## config.mk

```make
export PLATFORM = ihp-sg13g2
export DESIGN_NAME = yutorina_gpr_context_sequencer_flat
export DESIGN_NICKNAME = d
export VERILOG_FILES = /design/src/rtl/yutorina_gpr_context_sequencer_if.sv /design/src/rtl/yutorina_gpr_context_sequencer.sv /design/src/flat_wrapper.sv
export SDC_FILE = /design/constraint.sdc
export NUM_CORES = 1
export LEC_CHECK = 0
export BUFFER_PORTS_ARGS = -buffer_cell sg13g2_buf_2
export CAP_MARGIN = 40
export CORE_UTILIZATION = 40
export DETAILED_ROUTE_END_ITERATION = 12
export MAX_ROUTING_LAYER = Metal4
export PLACE_DENSITY_LB_ADDON = 0.15
export SYNTH_ARGS = -nofsm -noshare
export SYNTH_HDL_FRONTEND = slang
export SYNTH_SLANG_ARGS = --single-unit
```

## constraint.sdc

```tcl
create_clock -name clock -period 1.23 [get_ports clock]
set_clock_uncertainty 0.2 [all_clocks]
set_input_delay 0.123 -clock clock [delete_from_list [all_inputs] [get_ports clock]]
set_output_delay 0.123 -clock clock [all_outputs]
set_load 0.02 [all_outputs]
```

## src/rtl/yutorina_gpr_context_sequencer_if.sv

```systemverilog
// rtl/yutorina_gpr_context_sequencer_if.sv - save/restore word streams of the GPR context sequencer
interface yutorina_gpr_context_sequencer_if #(
  parameter int DATA_WIDTH = 32
);
  logic                  out_valid;
  logic [DATA_WIDTH-1:0] out_data;
  logic                  out_ready;
  logic                  in_valid;
  logic [DATA_WIDTH-1:0] in_data;
  logic                  in_ready;

  modport master (
    output out_valid, out_data, in_ready,
    input  out_ready, in_valid, in_data
  );

  modport slave (
    input  out_valid, out_data, in_ready,
    output out_ready, in_valid, in_data
  );
endinterface

```

## src/rtl/yutorina_gpr_context_sequencer.sv

```systemverilog
// rtl/yutorina_gpr_context_sequencer.sv - bulk GPR save/restore engine for context switch
module yutorina_gpr_context_sequencer #(
  parameter int DATA_WIDTH = 32,
  parameter int REG_NUM    = 32,
  parameter int ADDR_WIDTH = 5
) (
  input  logic                  clock,
  input  logic                  reset,
  input  logic                  save_req,
  input  logic                  restore_req,
  output logic                  busy,
  output logic                  done,
  output logic [ADDR_WIDTH-1:0] gpr_read_address,
  input  logic [DATA_WIDTH-1:0] gpr_read_data,
  output logic                  gpr_write_enable_,
  output logic [ADDR_WIDTH-1:0] gpr_write_address,
  output logic [DATA_WIDTH-1:0] gpr_write_data,
  yutorina_gpr_context_sequencer_if.master strm
);

  typedef enum logic [2:0] {
    S_IDLE,
    S_SAVE,
    S_DRAIN,
    S_RESTORE,
    S_DONE
  } state_t;

  localparam logic [ADDR_WIDTH-1:0] IDX_FIRST = ADDR_WIDTH'(1);
  localparam logic [ADDR_WIDTH-1:0] IDX_LAST  = ADDR_WIDTH'(REG_NUM - 1);

  state_t                state_q, state_d;
  logic [ADDR_WIDTH-1:0] idx_q, idx_d;
  logic                  out_valid_q, out_valid_d;
  logic [DATA_WIDTH-1:0] out_data_q, out_data_d;
  logic                  busy_q, busy_d;
  logic                  done_q, done_d;
  logic                  in_ready_q, in_ready_d;

  always_comb begin
    state_d     = state_q;
    idx_d       = idx_q;
    out_valid_d = out_valid_q;
    out_data_d  = out_data_q;
    case (state_q)
      S_IDLE: begin
        idx_d = IDX_FIRST;
        if (save_req) begin
          state_d = S_SAVE;
        end else if (restore_req) begin
          state_d = S_RESTORE;
        end
      end
      S_SAVE: begin
        // The output register takes a new word whenever its current word leaves (or it is empty).
        if (!out_valid_q || strm.out_ready) begin
          out_valid_d = 1'b1;
          out_data_d  = gpr_read_data;
          if (idx_q == IDX_LAST) begin
            state_d = S_DRAIN;
          end else begin
            idx_d = idx_q + IDX_FIRST;
          end
        end
      end
      S_DRAIN: begin
        if (out_valid_q && strm.out_ready) begin
          out_valid_d = 1'b0;
          state_d     = S_DONE;
        end
      end
      S_RESTORE: begin
        if (strm.in_valid) begin
          if (idx_q == IDX_LAST) begin
            state_d = S_DONE;
          end else begin
            idx_d = idx_q + IDX_FIRST;
          end
        end
      end
      S_DONE: begin
        state_d = S_IDLE;
      end
      default: begin
        state_d = S_IDLE;
      end
    endcase
    // Status outputs are registered from the next state so they line up with state_q.
    busy_d     = (state_d == S_SAVE) || (state_d == S_DRAIN) || (state_d == S_RESTORE);
    done_d     = (state_d == S_DONE);
    in_ready_d = (state_d == S_RESTORE);
  end

  always_ff @(posedge clock) begin
    if (reset) begin
      state_q     <= S_IDLE;
      idx_q       <= IDX_FIRST;
      out_valid_q <= 1'b0;
      out_data_q  <= '0;
      busy_q      <= 1'b0;
      done_q      <= 1'b0;
      in_ready_q  <= 1'b0;
    end else begin
      state_q     <= state_d;
      idx_q       <= idx_d;
      out_valid_q <= out_valid_d;
      out_data_q  <= out_data_d;
      busy_q      <= busy_d;
      done_q      <= done_d;
      in_ready_q  <= in_ready_d;
    end
  end

  assign busy              = busy_q;
  assign done              = done_q;
  assign strm.out_valid    = out_valid_q;
  assign strm.out_data     = out_data_q;
  assign strm.in_ready     = in_ready_q;
  assign gpr_read_address  = (state_q == S_SAVE) ? idx_q : '0;
  assign gpr_write_address = (state_q == S_RESTORE) ? idx_q : '0;
  assign gpr_write_enable_ = !(in_ready_q && strm.in_valid);
  assign gpr_write_data    = strm.in_data;

endmodule

```

## src/flat_wrapper.sv

```systemverilog
// flat-port wrapper written by rule: the top's interface ports become plain ports
module yutorina_gpr_context_sequencer_flat 
#(
  parameter int DATA_WIDTH = 32,
  parameter int REG_NUM    = 32,
  parameter int ADDR_WIDTH = 5
)
  (clock, reset, save_req, restore_req, busy, done, gpr_read_address, gpr_read_data, gpr_write_enable_, gpr_write_address, gpr_write_data, strm_out_valid, strm_out_data, strm_in_ready, strm_out_ready, strm_in_valid, strm_in_data);
  yutorina_gpr_context_sequencer_if #(.DATA_WIDTH(DATA_WIDTH)) strm_i ();
  input  logic clock;
  input  logic reset;
  input  logic save_req;
  input  logic restore_req;
  output logic busy;
  output logic done;
  output logic [ADDR_WIDTH-1:0] gpr_read_address;
  input  logic [DATA_WIDTH-1:0] gpr_read_data;
  output logic gpr_write_enable_;
  output logic [ADDR_WIDTH-1:0] gpr_write_address;
  output logic [DATA_WIDTH-1:0] gpr_write_data;
  output wire logic [$bits(strm_i.out_valid)-1:0] strm_out_valid;
  output wire logic [$bits(strm_i.out_data)-1:0] strm_out_data;
  output wire logic [$bits(strm_i.in_ready)-1:0] strm_in_ready;
  input wire logic [$bits(strm_i.out_ready)-1:0] strm_out_ready;
  input wire logic [$bits(strm_i.in_valid)-1:0] strm_in_valid;
  input wire logic [$bits(strm_i.in_data)-1:0] strm_in_data;
  assign strm_out_valid = strm_i.out_valid;
  assign strm_out_data = strm_i.out_data;
  assign strm_in_ready = strm_i.in_ready;
  assign strm_i.out_ready = strm_out_ready;
  assign strm_i.in_valid = strm_in_valid;
  assign strm_i.in_data = strm_in_data;
  yutorina_gpr_context_sequencer #(.DATA_WIDTH(DATA_WIDTH), .REG_NUM(REG_NUM), .ADDR_WIDTH(ADDR_WIDTH)) u_core (.clock(clock), .reset(reset), .save_req(save_req), .restore_req(restore_req), .busy(busy), .done(done), .gpr_read_address(gpr_read_address), .gpr_read_data(gpr_read_data), .gpr_write_enable_(gpr_write_enable_), .gpr_write_address(gpr_write_address), .gpr_write_data(gpr_write_data), .strm(strm_i));
endmodule
```

==> summary.txt, run 1 <==
Status
  • Status: complete, but fails checks
  • Failing checks: negative setup slack

Global routing
  • Antenna violations before repair: 0
  • Pin count of the biggest net entering global routing: 9
  • GR Overflow Total: 0
  • Gr usage total: 0.0993
  • Global-route wire length before repair: 14.1 mm
  • Vias in the first global route: between 2,000 and 2,500

STA
  • Final period utilization: 1.04
  • Unrepaired setup endpoints after global routing: true
  • Slew HR: 0.904
  • Worst-margin pin slew: 241 ps
  • Tmin final: roughly 1300 ps
  • Final Hold Vio Count: 0
  • FMAX: 0.778 GHz
  • Slew Limit Fails: 0
  • Max-fanout violation count: 0
  • Final setup fails: 12
  • Final worst-path setup slack: -54.8 ps
  • TNS Setup: -356 ps

Synthesis
  • Mapped cell area: 3920 um2
  • Post-synthesis sequential area ratio: 0.538
  • Synth top cells by count: nand2_1 (72), dfrbpq_1 (43), a21oi_1 (39), buf_1 (36), and2_1 (13)
  • Synth warnings: 1
  • Largest area contributor in the netlist: dfrbpq_1
  • Post-Synthesis Cells: 254
  • #FFs+latches synth: 43
  • Count leader, synth: nand2_1
  • Synth top area share: 0.538
  • Distinct cells, synth: 27
  • Predominant post-synthesis flop cell: dfrbpq_1
  • Synth top area cells: dfrbpq_1 (54%), nand2_1 (13%), a21oi_1 (9.0%)
  • Mapped Avg Cell Area: 15.4 um2

Detailed routing
  • Wire per inst: 22.0 um
  • Drt pass-1 iters: 4
  • Vias: ~2,100
  • Routed vias/inst: around 5
  • Drt total wl: 9.33 mm
  • Initial detailed-routing violation count: 89
  • Post-route antenna net violation count: 0
  • Drt drc: 0

Clock network
  • Longest Clk Path Bufs: 2
  • Htree depth: 3
  • CTS tree: done
  • Clk sink count: 43
  • Root Driver: buf_4
  • TritonCTS buffer count: 9
  • Worst-path clk slew: around 50 ps
  • Worst-Skew Late Latency: 240 ps

Worst setup path
  • Critical Path Sink Type: output pin
  • Arrival time at the worst endpoint: 960 ps
  • Setup crit start kind: flop
  • Crit path required time: 910 ps
  • WS Path Type: reg2out
  • Crit path max fanout: 6

Pwr
  • Max VDD drop: about 0.0060 V
  • Total chip power: around 0.0034 W
  • Power Density: 566 nW/um2
  • Leakage power: ~250 nW

Finish
  • Ant diodes: 0
  • Fill cells: 513
  • Final cell count without fillers: between 400 and 500
  • Share of cells above drive strength 1: 0.289
  • Final Core Density: 0.637
  • Fin nets: between 400 and 500
  • Area growth, synth to finish: 51.2%

Die
  • Row cnt: 25
  • Well Taps: 0
  • Die area: around 18,000 um2
  • Initial core utilization: 0.421
  • IO Count: approximately 150
  • Die H: 134 um
  • Die width: around 130 um
  • Core Box Area: about 9300 um2

Place
  • DP Wirelength: 6.77 mm
  • Post-Place Cells: 369
  • Port Buffers: 84
  • Placer Congestion: 0.611

Job
  • Maxcap violations: 0

Min path
  • Worst Hold Class: in2out
==> cell usage in the layout (no fill, tap or decap), types with 3 or more instances in the layout <==
| cell | netlist | final |
|---|---|---|
| dfrbpq_2 | 0 | 3 |
| a221oi_1 | 3 | 3 |
| or2_1 | 3 | 3 |
| nor3_1 | 4 | 3 |
| nand3_1 | 7 | 7 |
| and2_1 | 13 | 10 |
| tiehi | 1 | 43 |
| nor2b_1 | 5 | 3 |
| buf_4 | 2 | 11 |
| buf_8 | 3 | 15 |
| a21oi_2 | 1 | 4 |
| nand2_2 | 0 | 3 |
| a21oi_1 | 39 | 36 |
| and2_2 | 0 | 3 |
| buf_1 | 36 | 29 |
| inv_1 | 3 | 8 |
| dlygate4sd3_1 | 0 | 35 |
| buf_2 | 3 | 78 |
| dfrbpq_1 | 43 | 40 |
| nand2_1 | 72 | 69 |
==> through the flow <==
stage / cell area, um2 / hold WS, ps / setup slack, ps
after floorplan: 4220 / -17.6 / 35.2
after global placement: 4940 / 46.1 / 27.5
after detailed placement: 4940 / 46.1 / -46.6
final: 5920 / 46.0 / -54.8
after CTS: 5800 / 46.1 / -53.6
after global routing: 5920 / 46.1 / -123
==> registers in the layout, indices dropped and copies added (netlist names) <==
name                   count
u_core.busy                1
u_core.idx_q               5
u_core.strm.out_data      32
u_core.strm.in_ready       1
u_core.strm.out_valid      1
u_core.state_q             3
==> cell families (layout without fill, tap and decap cells) <==
kind of cell           Yosys count  in the layout  share of synthesized area
and+or+nand+nor                116            116                      0.239
buffers and inverters           47            176                      0.103
AOI/OAI and AO/OA               46             46                      0.113
DFF                             43             43                      0.538
other                            1             43                    0.00185
muxes                            1              1                    0.00463
==> what timing repair did <==
action | in CTS | in global routing
gates resized for setup | 12 | 16
pin swaps | 7 | 7
endpoints found under the hold margin | 35 | 0
setup endpoints to repair | 44 | 37
gates cloned | 0 | 0
setup buffers | 4 | 3
hold buffers | 35 | 0
==> worst max-delay path, cell delays in order, from the launching register on <==
cell and delay, ps:
dfrbpq_2 210, buf_8 70, nor2b_2 100, and2_2 140, and2_1 120, buf_8 90
==> final timing paths <==
check | from | end | slack [ps] | cells past startpoint
max | u_core.state_q[1]$_SDFF_PP0_ | gpr_write_address[4] | -50 | 5
min | strm_in_data[12] | gpr_write_data[12] | 50 | 0
max reg2reg | u_core.state_q[1]$_SDFF_PP0_ | u_core.idx_q[1]$_SDFFE_PP0P_ | -40 | 7
min reg2reg | u_core.strm.out_data[14]$_SDFFE_PP0P_ | u_core.strm.out_data[14]$_SDFFE_PP0P_ | 100 | 2
==> layer usage <==
metal | vias up | track usage | part of all wire | routed length, um
Metal1 | 1128 | - | - | -
Metal2 | 917 | 0.179 | 0.55 | 5140
Metal3 | 33 | 0.113 | 0.43 | 4030
Metal4 | 0 | 0.00131 | 0.017 | 161
Metal5 | - | - | 0 | 0
==> power by group <==
| part | switching (W) | total, W | internal [W] |
|---|---|---|---|
| combinational | 0.000321 | 0.000651 | 0.000331 |
| sequential | 0.0000394 | 0.00208 | 0.00204 |
| clock | 0.000344 | 0.000626 | 0.000282 |
| total | 0.000704 | 0.00335 | 0.00265 |
==> layout make-up <==
type / instances / area [um2] / share of cell area
timing repair buffer: 159 / 1870 / 0.316
tie: 43 / 312 / 0.0527
multi-input combinational: 163 / 1450 / 0.245
inverter: 3 / 16.3 / 0.00276
clock inverter: 5 / 27.2 / 0.00459
clock buffer: 9 / 131 / 0.0221
sequential: 43 / 2110 / 0.357
(Power assumes the default switching activity.)
==> inputs of run 2 (changes only) <==
ABC_AREA = 1   (was not set)
CORE_UTILIZATION = 41   (was 40)
==> summary.txt, run 2 <==
Finish
  • Ant diodes: 0
  • Max reg flops: 32
  • Area growth, synth to finish: 49.1%
  • Final cell count without fillers: 456
  • Share of cells above drive strength 1: 0.316
  • Fin nets: 523
  • Fill cells: between 500 and 600
  • Final Core Density: 0.641
  • Commonest non-fill, non-tap cell in the layout: buf_2
  • Most frequent cells in the layout: buf_2 (95), inv_1 (46), tiehi (43), a21oi_1 (40), dfrbpq_1 (40)

Min path
  • Worst Hold Class: in2out
  • Hold path endpoint: gpr_write_data[0]
  • Worst hold start: strm_in_data[0]
  • WHS Path Cells: 0

Global routing
  • Vias in the first global route: 2,263
  • Global-route wire length before repair: 13.8 mm
  • GR Overflow Total: 0
  • Pin count of the biggest net entering global routing: 9
  • Gr usage total: 0.0961
  • Antenna violations before repair: 0

Synthesis
  • Mapped cell area: between 3000 and 4000 um2
  • Synth warnings: 1
  • Post-Synthesis Cells: 273
  • Post-synthesis sequential area ratio: 0.527
  • Synth top area cells: dfrbpq_1 (53%), a21oi_1 (9.5%), o21ai_1 (7.9%)
  • Mapped Avg Cell Area: 14.6 um2
  • Largest area contributor in the netlist: dfrbpq_1
  • Count leader, synth: inv_1
  • Synth top cells by count: inv_1 (45), dfrbpq_1 (43), a21oi_1 (42), buf_1 (35), o21ai_1 (35)
  • Distinct cells, synth: 19
  • #FFs+latches synth: 43
  • Predominant post-synthesis flop cell: dfrbpq_1
  • Synth top area share: 0.527

Worst setup path
  • Crit path required time: 1140 ps
  • Crit path max fanout: 5
  • Delay-heaviest family, CP: simple AND/OR/NAND/NOR gates
  • Arrival time at the worst endpoint: 1130 ps
  • Reg-to-reg endpoint: u_core.idx_q[0]$_SDFFE_PP1P_
  • WS Path Type: reg2reg
  • Max incr delay on CP: 220 ps
  • R2R Setup Slk: 3 ps
  • Register-to-Register Path Depth: 8
  • Setup crit start kind: flop
  • Worst r2r src: u_core.idx_q[2]$_SDFFE_PP0P_
  • Critical-path top delay cell: dfrbpq_1
  • Critical path, cell by cell: inv_2 -> nor3_2 -> nand3_1 -> buf_2 -> nand2_2 -> buf_1 -> nand2_1 -> nand3_1
  • CP dominant cell by count: nand3_1
  • Critical Path Sink Type: flop
  • Crit path buffers/inverters: 3

Clock network
  • Worst-path clk slew: approximately 50 ps
  • Worst-Skew Late Latency: approximately 230 ps
  • Longest Clk Path Bufs: 2
  • Htree depth: 3
  • Clk sink count: 43
  • TritonCTS buffer count: 9
  • Root Driver: buf_4
  • CTS tree: done

STA
  • Hold Slack: roughly 46 ps
  • Final setup fails: 0
  • Slew Limit Fails: 0
  • TNS Setup: 0 ps
  • Slew HR: 0.947
  • Final Hold Vio Count: 0
  • Unrepaired setup endpoints after global routing: true
  • Max-fanout violation count: 0
  • Tmin final: 1230 ps
  • Final period utilization: 0.997
  • Worst-margin pin slew: 132 ps
  • FMAX: 0.815 GHz

Detailed routing
  • Drt total wl: a little over 9 mm
  • Routed vias/inst: 4.82
  • Initial detailed-routing violation count: 108
  • Wire length on Metal3: about 4 mm
  • DRT Metal2 WL: 4.87 mm
  • Post-route antenna net violation count: 0
  • Vias: 2,197
  • Drt pass-1 iters: 4
  • Wire per inst: approximately 20 um
  • Drt drc: 0
  • Metal4 wire len: 161 um

Place
  • Placer Congestion: 0.665
  • DP Wirelength: between 6 and 7 mm
  • Post-Place Cells: 389
  • Port Buffers: 84

Die
  • Row cnt: 25
  • Die area: between 15,000 and 20,000 um2
  • Die width: approximately 130 um
  • IO Count: 149
  • Well Taps: 0
  • Core Box Area: 9300 um2
  • Die H: 134 um
  • Initial core utilization: 0.430

Pwr
  • Power Density: 635 nW/um2
  • Leakage power: between 200 and 250 nW
  • Max VDD drop: approximately 0.0087 V

Status
  • Status: finished, final reports clean

Job
  • Maxcap violations: 0
==> run 2: area by class of cell <==
cell class | instances | area [um2] | area share
clock inverters | 5 | 27.2 | 0.00457
tie cells | 43 | 312 | 0.0524
inverters | 47 | 270 | 0.0454
clock buffers | 9 | 131 | 0.0219
repair buffers | 169 | 1810 | 0.303
flip-flops and latches | 43 | 2110 | 0.354
multi-input cells | 140 | 1300 | 0.218
==> run 2: timing repair <==
item / 4_1_cts / 5_1_grt
setup buffers: 6 / 11
gates cloned: 0 / 0
pin swaps: 3 / 12
gates resized for setup: 3 / 29
setup endpoints to repair: 10 / 40
endpoints found under the hold margin: 38 / 0
hold buffers: 36 / 0
==> run 2: worst max path at each step <==
stage / start / to / slack [ps] / cells after the start
2_1_floorplan: u_core.state_q[2]$_SDFF_PP0_ / u_core.strm.out_data[0]$_SDFFE_PP0P_ / 80 / 8
3_3_place_gp: u_core.state_q[0]$_SDFF_PP0_ / u_core.idx_q[3]$_SDFFE_PP0P_ / -9 / 8
3_5_place_dp: u_core.state_q[0]$_SDFF_PP0_ / u_core.idx_q[3]$_SDFFE_PP0P_ / -20 / 8
4_1_cts: u_core.state_q[0]$_SDFF_PP0_ / gpr_write_address[0] / -2 / 6
5_1_grt: u_core.idx_q[2]$_SDFFE_PP0P_ / u_core.idx_q[0]$_SDFFE_PP1P_ / -100 / 8
6_report: u_core.idx_q[2]$_SDFFE_PP0P_ / u_core.idx_q[0]$_SDFFE_PP1P_ / 3 / 8
==> run 2: where the power goes <==
part | total, W | switching (W) | internal, W
Sequential | 0.00224 | 0.0000709 | 0.00217
Clock | 0.000601 | 0.000320 | 0.000281
Combinational | 0.000939 | 0.000505 | 0.000434
Total | 0.00378 | 0.000895 | 0.00289
==> run 2: stage by stage <==
step                total power, W  setup slack, ps  area [um2]
floorplan                  0.00279             82.1        4300
global placement           0.00304            -9.25        4960
detailed placement         0.00305            -15.3        4960
CTS                        0.00373            -2.38        5760
global route               0.00397            -97.7        5960
finish                     0.00378             3.09        5960
==> run 2: worst register-to-register path, stage by stage (launching register included) <==
cell and delay, ps:
dfrbpq_1 220, inv_2 80, nor3_2 130, nand3_1 120, buf_2 120, nand2_2 60, buf_1 80, nand2_1 50
nand3_1 50
==> run 2: cells by family after synthesis <==
kind of cell | after synthesis | synth area share
xor+xnor | 1 | 0.00363
flops | 43 | 0.527
other cells | 1 | 0.00182
simple gates | 62 | 0.132
compound gates | 77 | 0.175
buf+inv | 89 | 0.161
==> run 2: layer usage <==
layer,GRT usage,share of wire,vias up
Metal2,0.167,0.54,960
Metal1,-,-,1193
Metal5,-,0,-
Metal4,0.00131,0.018,0
Metal3,0.114,0.44,44
==> inputs of run 3 (changes only) <==
ABC_CLOCK_PERIOD_IN_PS = 1230   (was not set)
CORE_UTILIZATION = 40   (was 41)
==> summary.txt, run 3 (synthesis gave the netlist of run 2 again) <==
STA
  • FMAX: 0.808 GHz
  • TNS Setup: -9.87 ps
  • Unrepaired setup endpoints after global routing: true
  • Final Hold Vio Count: 0
  • Tmin final: 1240 ps
  • Max-fanout violation count: 0
  • Slew HR: 0.944
  • Final period utilization: 1.01
  • Slew Limit Fails: 0
  • Final setup fails: 2
  • Final worst-path setup slack: -7.69 ps
  • Worst-margin pin slew: about 140 ps

Place
  • DP Wirelength: 6.53 mm
  • Placer Congestion: 0.657
  • Port Buffers: 84
  • Post-Place Cells: 384

Clock network
  • Htree depth: 3
  • Longest Clk Path Bufs: 2
  • Worst-Skew Late Latency: 230 ps
  • Root Driver: buf_4
  • TritonCTS buffer count: 9
  • Clk sink count: 43
  • CTS tree: done
  • Worst-path clk slew: ~40 ps

Die
  • Row cnt: 26
  • Core Box Area: about 9800 um2
  • Well Taps: 0
  • Die width: around 130 um
  • Initial core utilization: 0.409
  • Die area: 18,200 um2
  • Die H: 135 um
  • IO Count: about 150

Detailed routing
  • Drt pass-1 iters: 4
  • Drt total wl: 9.00 mm
  • Drt drc: 0
  • Post-route antenna net violation count: 0
  • Wire per inst: between 15 and 20 um
  • Initial detailed-routing violation count: roughly 110
  • Routed vias/inst: 4.75
  • Vias: 2,144

Pwr
  • Comb pwr share: 0.246
  • Max VDD drop: 0.00435 V
  • Switching pwr: 0.000898 W
  • Clock power share: 0.161
  • Switch share: 0.238
  • Leakage power: approximately 280 nW
  • Int Power: 0.00288 W
  • Power Density: around 630 nW/um2
  • Sequential power share: 0.593

Worst setup path
  • Crit path required time: between 900 and 1000 ps
  • Crit. Startpoint: u_core.state_q[0]$_SDFF_PP0_
  • R2R Setup Slk: ~30 ps
  • Critical path endpoint: gpr_read_address[0]
  • Reg-to-reg endpoint: u_core.strm.out_data[14]$_SDFFE_PP0P_
  • Setup crit start kind: flop
  • Crit path max fanout: 4
  • Arrival time at the worst endpoint: 910 ps
  • Worst r2r src: u_core.state_q[0]$_SDFF_PP0_
  • WS Path Type: reg2out
  • Critical Path Sink Type: output pin
  • Register-to-Register Path Depth: 8

Status
  • Status: complete, but fails checks
  • Failing checks: negative setup slack

Finish
  • Most frequent cells in the layout: buf_2 (89), inv_1 (45), tiehi (43), a21oi_1 (42), dfrbpq_1 (38)
  • Final cell count without fillers: 451
  • Fin nets: 518
  • Area growth, synth to finish: 49.3%
  • Ant diodes: 0
  • Max reg flops: 32
  • Share of cells above drive strength 1: 0.310
  • Commonest non-fill, non-tap cell in the layout: buf_2

Min path
  • WHS Path Cells: 0
  • Worst Hold Class: in2out

Global routing
  • Vias in the first global route: 2,185
  • Layer carrying the most global-route usage: Metal2
  • GR Overflow Total: 0
  • GR Layer Usage Metal2: 0.177
  • Global-route wire length before repair: 13.6 mm
  • Metal4 usage: 0.000261
  • Antenna violations before repair: 0
  • Gr usage total: 0.0945
  • GR Metal3 Demand/Resource: 0.103
  • Pin count of the biggest net entering global routing: 9

Job
  • Maxcap violations: 0
-- run 3: per-stage QoR --
stage                     total power (W)  area, um2  hold WS [ps]  utilization  setup WS (ps)
after floorplan                   0.00279       4300         -24.3            -           82.1
after global placement            0.00304       4980          46.1        0.510           18.1
after detailed placement          0.00305       4980          46.1        0.510          -11.3
after CTS                         0.00376       5780          46.1        0.592          -11.6
after global routing              0.00397       5960          46.2        0.611          -85.6
final                             0.00378       5960          46.0        0.611          -7.69
-- run 3: repair_timing --
| action | CTS | global route |
|---|---|---|
| setup buffers | 5 | 12 |
| pin swaps | 3 | 8 |
| resized for setup | 9 | 20 |
| setup endpoints to repair | 15 | 45 |
| endpoints found under the hold margin | 38 | 0 |
| hold buffers | 36 | 0 |
-- run 3: how the worst min path moves through the flow --
stage          slack (ps)              from                      endpoint
2_1_floorplan         -20             reset  u_core.idx_q[1]$_SDFFE_PP0P_
3_3_place_gp           50   strm_in_data[0]             gpr_write_data[0]
3_5_place_dp           50   strm_in_data[0]             gpr_write_data[0]
4_1_cts                50   strm_in_data[0]             gpr_write_data[0]
5_1_grt                50   strm_in_data[8]             gpr_write_data[8]
6_report               50  strm_in_data[16]            gpr_write_data[16]
-- run 3: critical path: stages (launching register included) --
cell and delay [ps]:
dfrbpq_2 200, inv_1 40, nor2_2 100, buf_2 110, nand2_2 60, nor2_1 70
buf_2 110
-- run 3: power by group through the flow --
stage	Combinational (W)	Clock, W	Sequential (W)
floorplan	0.000419	0	0.00237
global placement	0.000779	0	0.00226
detailed placement	0.000786	0	0.00227
CTS	0.000881	0.000637	0.00224
global route	0.00102	0.000695	0.00226
finish	0.000929	0.000609	0.00224
-- run 3: layout make-up --
type	count	area, um2
inverter	47	269
timing repair buffer	164	1840
fill	544	3800
tie	43	312
clock buffer	9	131
sequential	43	2120
multi-input combinational	140	1270
clock inverter	5	27.2
-- run 3: layer usage --
metal,routed length [um],part of all wire
Metal4,136,0.015
Metal5,0,0
Metal3,3810,0.42
Metal2,5050,0.56
